`src/rtl/h14tx_pkg.sv`:
```
// rtl/h14tx_pkg.sv - shared TMDS/TERC4 types, code table and decode helper
//
// Purpose: the single TERC4 code table used by both the encoder and the
//          decoder. Also holds the lock-state enum and the reverse lookup
//          function terc4_decode.
// Contents:
//   symbol_t        10-bit TMDS symbol
//   data_t          4-bit TERC4 payload nibble
//   lock_state_e    SEARCH / LOCKED
//   TERC4_CODES     nibble -> symbol table, indexed by nibble value
//   TERC4_GUARD_DI  data-island guard-band symbol
//   terc4_decode    symbol -> {hit, nibble}
package h14tx_pkg;

  typedef logic [9:0] symbol_t;
  typedef logic [3:0] data_t;

  typedef enum logic {
    SEARCH = 1'b0,
    LOCKED = 1'b1
  } lock_state_e;

  localparam symbol_t TERC4_CODES [16] = '{
    10'b1010011100,  // 0000
    10'b1001100011,  // 0001
    10'b1011100100,  // 0010
    10'b1011100010,  // 0011
    10'b0101110001,  // 0100
    10'b0100011110,  // 0101
    10'b0110001110,  // 0110
    10'b0100111100,  // 0111
    10'b1011001100,  // 1000
    10'b0100111001,  // 1001
    10'b0110011100,  // 1010
    10'b1011000110,  // 1011
    10'b1010001110,  // 1100
    10'b1001110001,  // 1101
    10'b0101100011,  // 1110
    10'b1011000011   // 1111
  };

  localparam symbol_t TERC4_GUARD_DI = 10'b0100110011;

  // Reverse lookup. Bit 4 is the hit flag and bits 3:0 are the nibble.
  // On a miss the nibble is 0, and the caller ignores it.
  function automatic logic [4:0] terc4_decode(input symbol_t sym);
    logic [4:0] res;
    res = 5'b0;
    for (int i = 0; i < 16; i++) begin
      if (sym == TERC4_CODES[i]) begin
        res = {1'b1, 4'(i)};
      end
    end
    return res;
  endfunction

endpackage

```
`src/rtl/h14tx_decoding_terc4.sv`:
```
// rtl/h14tx_decoding_terc4.sv - TERC4 symbol decoder with lock tracking for one TMDS channel
//
// Purpose: decodes aligned 10-bit TMDS symbols back to TERC4 nibbles one
//          clock after input. It flags illegal codes, keeps a saturating
//          illegal-symbol count, and runs a SEARCH/LOCKED state machine.
// Optional: define H14TX_TERC4_GUARD_DETECT_EN to add the guard output. The
//           data-island guard-band code then raises guard instead of being
//           treated as an illegal code.
// Ports:
//   clk           in   system clock, rising edge
//   rst_n         in   synchronous reset, active low
//   symbol        in   aligned TMDS symbol
//   symbol_valid  in   symbol qualifies this cycle
//   data          out  decoded nibble; holds when no legal decode occurs
//   data_valid    out  data is a legal decode of a qualified symbol
//   code_err      out  qualified symbol is not a TERC4 code
//   locked        out  state machine is in LOCKED
//   guard         out  (optional) qualified symbol was the guard-band code
//   err_count     out  saturating count of code_err pulses
module h14tx_decoding_terc4
  import h14tx_pkg::*;
#(
  parameter int unsigned LOCK_COUNT  = 8,
  parameter int unsigned UNLOCK_ERRS = 4,
  parameter int unsigned ERR_CNT_W   = 16
) (
  input  logic                 clk,
  input  logic                 rst_n,
  input  symbol_t              symbol,
  input  logic                 symbol_valid,
  output data_t                data,
  output logic                 data_valid,
  output logic                 code_err,
  output logic                 locked,
`ifdef H14TX_TERC4_GUARD_DETECT_EN
  output logic                 guard,
`endif
  output logic [ERR_CNT_W-1:0] err_count
);

  localparam logic [7:0] LOCK_CNT8   = 8'(LOCK_COUNT);
  localparam logic [7:0] UNLOCK_CNT8 = 8'(UNLOCK_ERRS);

  logic [4:0] w_dec;
  logic       w_hit;
  data_t      w_nibble;
  logic       w_is_guard;

  lock_state_e          r_state;
  logic [7:0]           r_good_run;
  logic [7:0]           r_bad_run;
  data_t                r_data;
  logic                 r_data_valid;
  logic                 r_code_err;
  logic                 r_locked;
  logic [ERR_CNT_W-1:0] r_err_count;

  always_comb begin
    w_dec    = terc4_decode(symbol);
    w_hit    = w_dec[4];
    w_nibble = w_dec[3:0];
  end

`ifdef H14TX_TERC4_GUARD_DETECT_EN
  logic r_guard;
  assign w_is_guard = (symbol == TERC4_GUARD_DI);
  assign guard      = r_guard;
`else
  assign w_is_guard = 1'b0;
`endif

  always_ff @(posedge clk) begin
    if (!rst_n) begin
      r_state      <= SEARCH;
      r_good_run   <= 8'd0;
      r_bad_run    <= 8'd0;
      r_data       <= '0;
      r_data_valid <= 1'b0;
      r_code_err   <= 1'b0;
      r_locked     <= 1'b0;
      r_err_count  <= '0;
`ifdef H14TX_TERC4_GUARD_DETECT_EN
      r_guard      <= 1'b0;
`endif
    end else begin
      // Strobes are one-cycle pulses. Idle cycles leave the run counters
      // and the state unchanged.
      r_data_valid <= 1'b0;
      r_code_err   <= 1'b0;
`ifdef H14TX_TERC4_GUARD_DETECT_EN
      r_guard      <= 1'b0;
`endif
      if (symbol_valid) begin
        if (w_is_guard) begin
          // The guard band does not affect decoding or lock tracking.
`ifdef H14TX_TERC4_GUARD_DETECT_EN
          r_guard <= 1'b1;
`endif
        end else if (w_hit) begin
          r_data       <= w_nibble;
          r_data_valid <= 1'b1;
          if (r_state == SEARCH) begin
            if (r_good_run + 8'd1 >= LOCK_CNT8) begin
              // Lock in the same cycle as this symbol's data_valid.
              r_state    <= LOCKED;
              r_locked   <= 1'b1;
              r_good_run <= LOCK_CNT8;
              r_bad_run  <= 8'd0;
            end else begin
              r_good_run <= r_good_run + 8'd1;
            end
          end else begin
            r_bad_run <= 8'd0;
          end
        end else begin
          r_code_err <= 1'b1;
          if (r_err_count != {ERR_CNT_W{1'b1}}) begin
            r_err_count <= r_err_count + ERR_CNT_W'(1);
          end
          if (r_state == SEARCH) begin
            r_good_run <= 8'd0;
          end else if (r_bad_run + 8'd1 >= UNLOCK_CNT8) begin
            r_state    <= SEARCH;
            r_locked   <= 1'b0;
            r_good_run <= 8'd0;
            r_bad_run  <= 8'd0;
          end else begin
            r_bad_run <= r_bad_run + 8'd1;
          end
        end
      end
    end
  end

  assign data       = r_data;
  assign data_valid = r_data_valid;
  assign code_err   = r_code_err;
  assign locked     = r_locked;
  assign err_count  = r_err_count;

endmodule

```
`config.mk`:
```
export PLATFORM = ihp-sg13g2
export DESIGN_NAME = h14tx_decoding_terc4
export DESIGN_NICKNAME = d
export VERILOG_FILES = /design/src/rtl/h14tx_pkg.sv /design/src/rtl/h14tx_decoding_terc4.sv
export SDC_FILE = /design/constraint.sdc
export NUM_CORES = 1
export LEC_CHECK = 0
export BUFFER_PORTS_ARGS = -buffer_cell sg13g2_buf_2
export CORE_ASPECT_RATIO = 2
export CORE_MARGIN = 20
export CORE_UTILIZATION = 39
export CTS_BUF_LIST = sg13g2_buf_8
export DETAILED_ROUTE_END_ITERATION = 8
export GPL_TIMING_DRIVEN = 0
export HOLD_SLACK_MARGIN = 0.05
export MAX_ROUTING_LAYER = Metal4
export SYNTH_ARGS = -nofsm -noshare
export SYNTH_HDL_FRONTEND = slang
export SYNTH_SLANG_ARGS = --single-unit
```
`constraint.sdc`:
```
create_clock -name clk -period 2.5 [get_ports clk]
set_clock_uncertainty 0.05 [all_clocks]
set_input_delay 0.5 -clock clk [delete_from_list [all_inputs] [get_ports clk]]
set_output_delay 0.5 -clock clk [all_outputs]
set_load 0.02 [all_outputs]
```
==> summary.txt, run 1 <==
Layout
  • # nets final: 337
  • Proportion of layout cells with a drive suffix above 1: 17.3%
  • Final core utilization: 49.1%
  • Ant diodes: 0
  • Area delta synth->final: 22.2%

Clock tree
  • Postcts setup bufs: 0
  • CTS Buf Count: 9
  • Hold_buf cts: 0
  • CTS H-tree depth: 3
  • CTS sink cnt: 30
  • Clock latency on the worst-skew pair: 0.17 ns
  • TritonCTS clock tree: built
  • Number of gates resized after CTS: 0
  • Clock transition at the registers of the reported paths: 0.02 ns
  • Clock buffer depth: 2
  • Clock Tree Root: buf_8

Worst setup path
  • CP max FO: 8
  • Crit path from: symbol[1]
  • FF-to-FF path depth: 6
  • Setup CP Type: in -> reg
  • RR Endpoint: err_count[12]
  • Reg2reg setup slack: 0.77 ns
  • Critical Path End Type: register
  • Startpoint Class: primary input
  • Critical Path AT: 2.01 ns
  • Reg-to-reg startpoint: err_count[0]
  • Setup crit end: err_count[12]
  • Worst EP required: 2.49 ns

Global routing
  • Vias in the first global route: 1,772
  • Global Route Usage Sum: 7.79%
  • Global-route wire length before repair: 11,400 um
  • Initial antenna violation count: 0
  • Remaining Overflow, GRT: 0
  • Largest net degree at the start of global routing: 9

Drt
  • Top layer reached by signal wires: Metal4
  • Metal4 Wirelength: 267 um
  • DRT Metal2 WL: 4490 um
  • DR WL Metal3: 2540 um
  • Vias: 1,883
  • Routed wire length: 7300 um
  • Number of vias per cell: 5.81
  • Starting DRT DRC Count: 140
  • Residual DRC: 0
  • Post-DRT Antenna Nets: 0
  • Initial DRT Pass Iterations: 4
  • Post-DR wirelength/cell: 22.5 um

Place
  • DP Worst Slack: 0.344 ns
  • Post-DP HPWL: 5890 um
  • PortBufs: 34
  • Final GP Congestion: 0.650

STA
  • # setup viols final: 0
  • Worst-Margin Slew: 0.370 ns
  • Hold Slack: 0.234 ns
  • Rel. slew slack: 85.2%
  • Setup ws final: 0.481 ns
  • Fin. max-slew vios: 0
  • Final min period: 2.02 ns
  • Fmax: 0.495 GHz
  • Post-route setup TNS: 0 ns
  • Max-fanout violation count: 0
  • RSZ-0062 raised after global routing: false
  • Final Hold Viols: 0
  • Crit share post-route: 80.8%

Floorplan
  • Starting Density: 40.2%
  • Io pins: 36
  • Core box area: 8890 sq um
  • Die area: 18,900 sq um
  • Overall die height: 175 um
  • N_taps: 0
  • Placement Rows: 35
  • Die W: 108 um

Power and ir drop
  • Total power: 1140 uW
  • Leakage: 0.292 uW
  • Worst IR Drop VDD: 7.20 mV
  • PwrDens: 260 nW/um^2

Hold path
  • Hold Crit Class: reg -> reg

Synth
  • Post-synth cell types: 36
  • Yosys warns: 1
  • Most used DFF post-synth: dfrbpq_1
  • Synth Cell Area: 3580 sq um
  • FF+latch count, synth: 30
  • Avg Cell Area, Syn: 14.7 sq um
  • Seq/Total Area, Yosys: 41.1%
  • Cell accounting for the most synthesized area: dfrbpq_1
  • Area share of the largest cell type after synthesis: 41.1%
  • Most area-consuming cells after synthesis: dfrbpq_1, a21oi_1, o21ai_1, nor2_1, nand2b_1
  • Syn Inst Count: 243

Run status
  • Outcome: finished clean

Flow run
  • # Max-Cap Violations: 0
[worst min-delay path by stage]
stage	to	slack, ns	cells after the start	startpoint
floorplan	r_good_run[2]	0.23	2	r_good_run[2]
global placement	locked	0.23	2	locked
detailed placement	locked	0.23	2	locked
CTS	locked	0.24	2	locked
global route	locked	0.26	2	locked
finish	locked	0.23	2	locked
[critical path: stages]
cell      delay [ns]
buf_8           0.05
buf_1           0.16
nand2b_1        0.11
a21oi_1         0.06
o21ai_1         0.15
and3_1          0.18
buf_8           0.09
nand4_1         0.32
nor2_1          0.17
mux2_1          0.20
[synth_stat cells, types with 3 or more instances]
library cell  count
and2_1            6
nand2_1          14
nor3_1            6
nand3_1          13
or2_1             3
o21ai_1          19
a21o_1            4
and3_1            4
nand3b_1          6
nor2b_1           9
dfrbpq_1         30
mux2_1            6
nand4_1           8
nand2b_1         14
inv_1            15
nor4_1            5
a21oi_1          24
a22oi_1           3
nor2_1           23
or3_1             6
[power by group]
part | internal (uW) | switching [uW]
logic | 28.2 | 42.8
clock network | 266 | 139
registers | 656 | 3.52
total | 950 | 185
[stage by stage]
stage | cells | cell area [sq um]
finish | 324 | 4370
global route | 324 | 4370
CTS | 324 | 4370
detailed placement | 313 | 4150
global placement | 306 | 4100
floorplan | 272 | 3790
[routing by layer]
metal   GRT usage, %  vias up
Metal1             -     1013
Metal2          16.8      818
Metal3          6.64       52
Metal4         0.249        0
Metal5             -        -
[cell usage in the layout, fill, tap and decap left out]
| cell | n |
|---|---|
| a21o_1 | 4 |
| a21oi_1 | 24 |
| a221oi_1 | 1 |
| a22oi_1 | 3 |
| and2_1 | 6 |
| and3_1 | 4 |
| and4_1 | 2 |
| and4_2 | 1 |
| buf_1 | 8 |
| buf_2 | 36 |
| buf_4 | 2 |
| buf_8 | 11 |
| dfrbpq_1 | 30 |
| dlygate4sd2_1 | 1 |
| inv_1 | 17 |
| inv_2 | 1 |
| mux2_1 | 6 |
| nand2_1 | 14 |
| nand2b_1 | 14 |
| nand2b_2 | 2 |
| nand3_1 | 13 |
| nand3b_1 | 6 |
| nand4_1 | 8 |
| nor2_1 | 23 |
| nor2b_1 | 9 |
| nor3_1 | 6 |
| nor3_2 | 1 |
| nor4_1 | 5 |
| nor4_2 | 2 |
| o21ai_1 | 19 |
| or2_1 | 3 |
| or3_1 | 6 |
| or4_1 | 2 |
| tiehi | 30 |
| xnor2_1 | 2 |
| xor2_1 | 2 |
[flip-flops by register name (all words and copies together) (netlist names)]
signal / flops
data: 4
locked: 1
r_bad_run: 2
r_good_run: 4
err_count: 16
r_state: 1
data_valid: 1
code_err: 1
[kinds of logic (layout without fill, tap and decap cells)]
kind of cell	Yosys count	in the layout	synth area share, %
AOI/OAI and AO/OA	51	51	13.6
xor gates and xnor gates	4	4	1.62
buffers and inverters	24	76	5.73
DFF	30	30	41.1
muxes	6	6	3.04
other	1	30	0.203
and+or+nand+nor	127	127	34.7
[layout make-up]
cell class	count	area (sq um)
tie	30	218
sequential	30	1470
buffer	8	116
fill	578	4520
clock buffer	9	212
inverter	16	88.9
timing repair buffer	41	359
multi-input combinational	188	1890
clock inverter	2	10.9
Note: power is estimated with default switching activity, not from simulation.
==> inputs of run 2 (changes only) <==
==> constraint.sdc (replaced) <==
create_clock -name clk -period 1.71 [get_ports clk]
set_clock_uncertainty 0.05 [all_clocks]
set_input_delay 0.342 -clock clk [delete_from_list [all_inputs] [get_ports clk]]
set_output_delay 0.342 -clock clk [all_outputs]
set_load 0.02 [all_outputs]
==> summary.txt, run 2 (synthesis gave the netlist of run 1 again) <==
Drt
  • Metal4 Wirelength: 521 um (+95%)
  • DRT Metal2 WL: 4470 um (-0.60%)
  • DR WL Metal3: 2570 um (+0.90%)
  • Number of vias per cell: 5.79 (-0.44%)
  • Post-DRT Antenna Nets: 0 (unchanged)
  • Vias: 1,950 (+3.6%)
  • Starting DRT DRC Count: 140 (unchanged)
  • Routed wire length: 7550 um (+3.4%)
  • Residual DRC: 0 (unchanged)
  • Initial DRT Pass Iterations: 4 (unchanged)
  • Post-DR wirelength/cell: 22.4 um (-0.57%)

Global routing
  • Largest net degree at the start of global routing: 9 (unchanged)
  • Global Route Usage Sum: 8.00% (+0.21 points)
  • Vias in the first global route: 1,814 (+2.4%)
  • Initial antenna violation count: 0 (unchanged)
  • Remaining Overflow, GRT: 0 (unchanged)
  • Global-route wire length before repair: 11,700 um (+2.7%)

Power and ir drop
  • Comb pwr share: 6.8% (+0.5 points)
  • Worst IR Drop VDD: 10.5 mV (+46%)
  • Switching share of power: 16.4% (+0.076 points)
  • Power share of the clock group: 35.4% (-0.2 points)
  • PwrDens: 365 nW/um^2 (+40%)
  • Leakage: 0.284 uW (-2.8%)
  • P_sw: 273 uW (+48%)
  • Flop pwr share: 57.8% (-0.3 points)
  • P_int: 1390 uW (+47%)

Layout
  • Ant diodes: 0 (unchanged)
  • Most frequent cells in the layout: buf_2, dfrbpq_1, tiehi
  • Sequential Area: 1470 sq um (unchanged)
  • Final core utilization: 51.4% (+2.3 points)
  • Commonest non-fill, non-tap cell in the layout: buf_2
  • # fillers: 558 (-3.5%)
  • Non-Filler Instances: 337 (+4.0%)
  • Max FFs per register: 16 (unchanged)
  • # nets final: 350 (+3.9%)
  • Proportion of layout cells with a drive suffix above 1: 20.2% (+2.9 points)
  • Area delta synth->final: 27.9%
  • Area of the multi-input gates: 1960 sq um (+3.3%)

Clock tree
  • CTS H-tree depth: 3 (unchanged)
  • Clock transition at the registers of the reported paths: 0.02 ns (about the same)
  • Clock Tree Root: buf_8
  • CTS Buf Count: 9 (unchanged)
  • Clock buffer depth: 2 (unchanged)
  • CTS sink cnt: 30 (unchanged)
  • Clock latency on the worst-skew pair: 0.17 ns (about the same)
  • TritonCTS clock tree: built

Run status
  • Outcome: finished clean

Place
  • DP Worst Slack: -0.288 ns (-0.632 ns)
  • Post-DP HPWL: 5890 um (unchanged)
  • Final GP Congestion: 0.650 (unchanged)
  • Placed cell count: 313 (unchanged)
  • PortBufs: 34 (unchanged)

Worst setup path
  • CP max FO: 8 (unchanged)
  • Setup CP Type: in -> reg
  • Reg-to-reg startpoint: err_count[0]
  • RR Endpoint: err_count[3]
  • Critical Path End Type: register
  • CP max-delay cell: nand4_1
  • Peak per-stage delay on the critical path: 0.21 ns (-0.11 ns)
  • Reg2reg setup slack: 0.16 ns (-0.61 ns)
  • Sum of buffers and inverters on the critical path: 4 (+1)
  • Worst EP required: 1.69 ns (-0.80 ns)
  • Startpoint Class: primary input
  • FF-to-FF path depth: 9 (+3)
  • Critical Path AT: 1.60 ns (-0.41 ns)
  • Critical path's top delay family: simple AND/OR/NAND/NOR gates
  • Crit-path cells: buf_2, nand2b_2, nor4_2, nand4_1, and3_1, buf_8, nand4_1, buf_2, buf_8, o21ai_1, a21oi_1

Floorplan
  • Starting Density: 40.2% (unchanged)
  • Io pins: 36 (unchanged)
  • Die area: 18,900 sq um (unchanged)
  • Core box area: 8890 sq um (unchanged)
  • N_taps: 0 (unchanged)
  • Overall die height: 175 um (unchanged)
  • Placement Rows: 35 (unchanged)
  • Die W: 108 um (unchanged)

STA
  • RSZ-0062 raised after global routing: true
  • # setup viols final: 0 (unchanged)
  • Fmax: 0.618 GHz
  • Fin. max-slew vios: 0 (unchanged)
  • Setup ws final: 0.0932 ns (-0.387 ns)
  • Final Hold Viols: 0 (unchanged)
  • Post-route setup TNS: 0 ns (unchanged)
  • Max-fanout violation count: 0 (unchanged)
  • Final min period: 1.62 ns
  • Worst-Margin Slew: 0.274 ns (-0.0966 ns)
  • Rel. slew slack: 89.1% (+3.9 points)
  • Crit share post-route: 94.6%

Hold path
  • Hold Crit Class: reg -> reg
  • Hold endpoint: locked
  • Worst hold path cell count: 2 (unchanged)
  • Worst Hold Launch: locked

Flow run
  • # Max-Cap Violations: 0 (unchanged)
==> run 2: changes by cell type in the layout (fill, tap and decap cells not counted), sizes merged <==
cell,previous run,this run
buf,57,70
==> run 2: layer usage <==
metal,global-route usage (%),part of all wire (%),up-vias
Metal3,6.72,34,69
Metal2,17.3,59,842
Metal4,0.299,6.9,0
Metal5,-,0,-
Metal1,-,-,1039
==> run 2: power by group through the flow <==
stage	registers (uW)	logic, uW	clock network, uW
after detailed placement	972	104	0
after CTS	964	105	603
final	964	114	590
after global routing	964	126	628
after floorplan	974	61.6	0
after global placement	972	98.5	0
==> run 2: cell type report <==
type                       count  area share [%]
multi-input combinational    188            42.8
sequential                    30            32.1
timing repair buffer          54            11.0
tie                           30            4.76
clock buffer                   9            4.64
buffer                         8            2.54
inverter                      16            1.94
clock inverter                 2           0.238
==> run 2: metrics by stage <==
| stage | power, uW | cell area (sq um) | hold WS (ns) |
|---|---|---|---|
| 2_1_floorplan | 1040 | 3790 | 0.226 |
| 6_report | 1670 | 4570 | 0.234 |
| 5_1_grt | 1720 | 4570 | 0.255 |
| 3_3_place_gp | 1070 | 4100 | 0.228 |
| 4_1_cts | 1670 | 4450 | 0.240 |
| 3_5_place_dp | 1080 | 4150 | 0.232 |
==> run 2: worst max-delay path by stage <==
stage	startpoint	to	slack [ns]	depth (start not counted)
final	symbol[4]	err_count[3]	0.09	11
after global routing	symbol[4]	r_good_run[0]	-0.008	10
after CTS	symbol[8]	r_good_run[0]	0.0006	10
after detailed placement	symbol[1]	err_count[12]	-0.29	10
after global placement	symbol[3]	err_count[11]	-0.15	9
after floorplan	symbol[1]	err_count[10]	0.14	9
==> run 2: tightest hold or removal path, cell delays in order (launching register included) <==
cell and delay, ns:
dfrbpq_1 0.17, inv_1 0.03, a21oi_1 0.05
==> run 2: repair_timing <==
item / 4_1_cts / 5_1_grt
gates cloned: 0 / 0
hold buffers: 0 / 0
resized for setup: 2 / 14
endpoints found under the setup margin: 11 / 12
setup buffers: 9 / 4
pin swaps: 4 / 6
==> inputs of run 3 (changes only) <==
--- a/config.mk
+++ b/config.mk
@@ -6,14 +6,16 @@
 export NUM_CORES = 1
 export LEC_CHECK = 0
 export BUFFER_PORTS_ARGS = -buffer_cell sg13g2_buf_2
-export CORE_ASPECT_RATIO = 2
+export CAP_MARGIN = 10
 export CORE_MARGIN = 20
-export CORE_UTILIZATION = 39
+export CORE_UTILIZATION = 48
 export CTS_BUF_LIST = sg13g2_buf_8
+export CTS_CLUSTER_DIAMETER = 200
 export DETAILED_ROUTE_END_ITERATION = 8
 export GPL_TIMING_DRIVEN = 0
 export HOLD_SLACK_MARGIN = 0.05
 export MAX_ROUTING_LAYER = Metal4
+export PLACE_DENSITY = 0.74
 export SYNTH_ARGS = -nofsm -noshare
 export SYNTH_HDL_FRONTEND = slang
 export SYNTH_SLANG_ARGS = --single-unit
==> summary.txt, run 3 (synthesis gave the netlist of run 1 again) <==
Place
  • Post-DP HPWL: 5100 um (-13%)
  • PortBufs: 34 (unchanged)
  • Placed cell count: 313 (unchanged)
  • Final GP Congestion: 0.607 (-6.6%)

Worst setup path
  • Critical Path End Type: register
  • Critical Path AT: 1.64 ns (+0.04 ns)
  • Peak per-stage delay on the critical path: 0.24 ns (+0.03 ns)
  • Setup CP Type: in -> reg
  • Crit-path cells: buf_2, nand2b_2, nor4_2, a21oi_1, a22oi_1, o21ai_1, buf_2, buf_2, or4_1, a21oi_1
  • Critical path's most frequent cell: buf_2
  • Critical path's top delay family: simple AND/OR/NAND/NOR gates
  • Sum of buffers and inverters on the critical path: 3 (-1)
  • Worst EP required: 1.70 ns (about the same)
  • Startpoint Class: primary input
  • CP max-delay cell: nor4_2
  • CP max FO: 8 (unchanged)

Drt
  • Number of vias per cell: 5.73 (-0.99%)
  • Starting DRT DRC Count: 128 (-8.6%)
  • Post-DR wirelength/cell: 20.2 um (-9.8%)
  • Residual DRC: 0 (unchanged)
  • Vias: 1,902 (-2.5%)
  • Post-DRT Antenna Nets: 0 (unchanged)
  • Routed wire length: 6710 um (-11%)
  • Initial DRT Pass Iterations: 4 (unchanged)

Clock tree
  • Clock transition at the registers of the reported paths: 0.03 ns (about the same)
  • CTS sink cnt: 30 (unchanged)
  • CTS Buf Count: 9 (unchanged)
  • Clock buffer depth: 2 (unchanged)
  • CTS H-tree depth: 3 (unchanged)
  • Clock latency on the worst-skew pair: 0.17 ns (about the same)
  • TritonCTS clock tree: built
  • Clock Tree Root: buf_8

Layout
  • Proportion of layout cells with a drive suffix above 1: 20.8% (+0.61 points)
  • Ant diodes: 0 (unchanged)
  • Commonest non-fill, non-tap cell in the layout: buf_2
  • Non-Filler Instances: 332 (-1.5%)
  • Max FFs per register: 16 (unchanged)
  • # fillers: 388 (-30%)
  • Most frequent cells in the layout: buf_2, dfrbpq_1, tiehi
  • Area delta synth->final: 26.2%
  • # nets final: 345 (-1.4%)

Global routing
  • Largest net degree at the start of global routing: 9 (unchanged)
  • Vias in the first global route: 1,917 (+5.7%)
  • Global-route wire length before repair: 10,800 um (-7.3%)
  • Remaining Overflow, GRT: 0 (unchanged)
  • Initial antenna violation count: 0 (unchanged)
  • Global Route Usage Sum: 8.35% (+0.35 points)

Floorplan
  • Starting Density: 50.1% (+9.8 points)
  • Io pins: 36 (unchanged)
  • Die area: 16,000 sq um (-16%)
  • Placement Rows: 22 (-37%)
  • Overall die height: 126 um (-28%)
  • N_taps: 0 (unchanged)
  • Die W: 126 um (+17%)
  • Core box area: 7150 sq um (-20%)

STA
  • Rel. slew slack: 86.4% (-2.7 points)
  • Max-fanout violation count: 0 (unchanged)
  • RSZ-0062 raised after global routing: true
  • Hold Slack: 0.238 ns (+0.00412 ns)
  • Fmax: 0.607 GHz (-1.8%)
  • Final min period: 1.65 ns (+0.0303 ns)
  • Crit share post-route: 96.3% (+1.8 points)
  • # setup viols final: 0 (unchanged)
  • Post-route setup TNS: 0 ns (unchanged)
  • Fin. max-slew vios: 0 (unchanged)
  • Worst-Margin Slew: 0.341 ns (+0.0679 ns)
  • Final Hold Viols: 0 (unchanged)

Power and ir drop
  • Leakage: 0.186 uW (-35%)
  • PwrDens: 369 nW/um^2 (+1.3%)
  • Worst IR Drop VDD: 4.40 mV (-58%)
  • Total power: 1670 uW (about the same)

Flow run
  • # Max-Cap Violations: 0 (unchanged)

Run status
  • Outcome: finished clean

Hold path
  • Hold Crit Class: reg -> reg
## run 3: cell types whose count changed in the layout (fill, tap and decap cells not counted), sizes merged
cell | previous run | this run
buf | 70 | 65
## run 3: per-layer routing
layer,up-vias,wire [um],track usage [%]
Metal1,1029,-,-
Metal2,846,3880,15.8
Metal3,27,2770,9.05
Metal4,0,65,0
Metal5,-,0,-
## run 3: worst register-to-register path, stage by stage (launching register included)
cell and delay [ns]:
dfrbpq_1 0.25, and4_2 0.22, and3_1 0.18, and2_1 0.15, nand3_1 0.15, nand4_1 0.11, buf_2 0.10, buf_4 0.11
o21ai_1 0.07, a21oi_1 0.08
## run 3: cell type report
type / count / area [sq um] / area share [%]
tie cells: 30 / 218 / 4.82
clock buffers: 9 / 212 / 4.70
clock inverters: 2 / 10.9 / 0.241
flip-flops and latches: 30 / 1470 / 32.6
plain buffers: 8 / 116 / 2.57
inverters: 16 / 88.9 / 1.97
repair buffers: 49 / 441 / 9.77
multi-input cells: 188 / 1960 / 43.4
## run 3: path summary, 6_finish.rpt
kind                      from             to  slack, ns  cells after the start
setup reg to reg  err_count[0]   err_count[7]       0.11                      9
setup / recovery     symbol[2]  r_good_run[0]       0.06                     10
hold / removal          locked         locked       0.24                      2
hold reg to reg         locked         locked       0.24                      2
## run 3: timing repair
item | 4_1_cts | 5_1_grt
hold buffers | 0 | 0
setup buffers | 2 | 6
setup endpoints to repair | 10 | 15
gates resized for setup | 2 | 12
pin swaps | 1 | 6
## run 3: through the flow
stage / instance area (sq um) / worst slack, ns / util [%]
2_1_floorplan: 3790 / 0.144 / -
3_3_place_gp: 4100 / -0.108 / 57.3
3_5_place_dp: 4150 / -0.237 / 58.0
4_1_cts: 4390 / 0.0128 / 61.4
5_1_grt: 4510 / -0.0430 / 63.2
6_report: 4510 / 0.0629 / 63.2
## run 3: power breakdown
part	switching (uW)	internal, uW
combinational	64.7	45.0
clock	206	388
sequential	4.95	959
total	276	1390
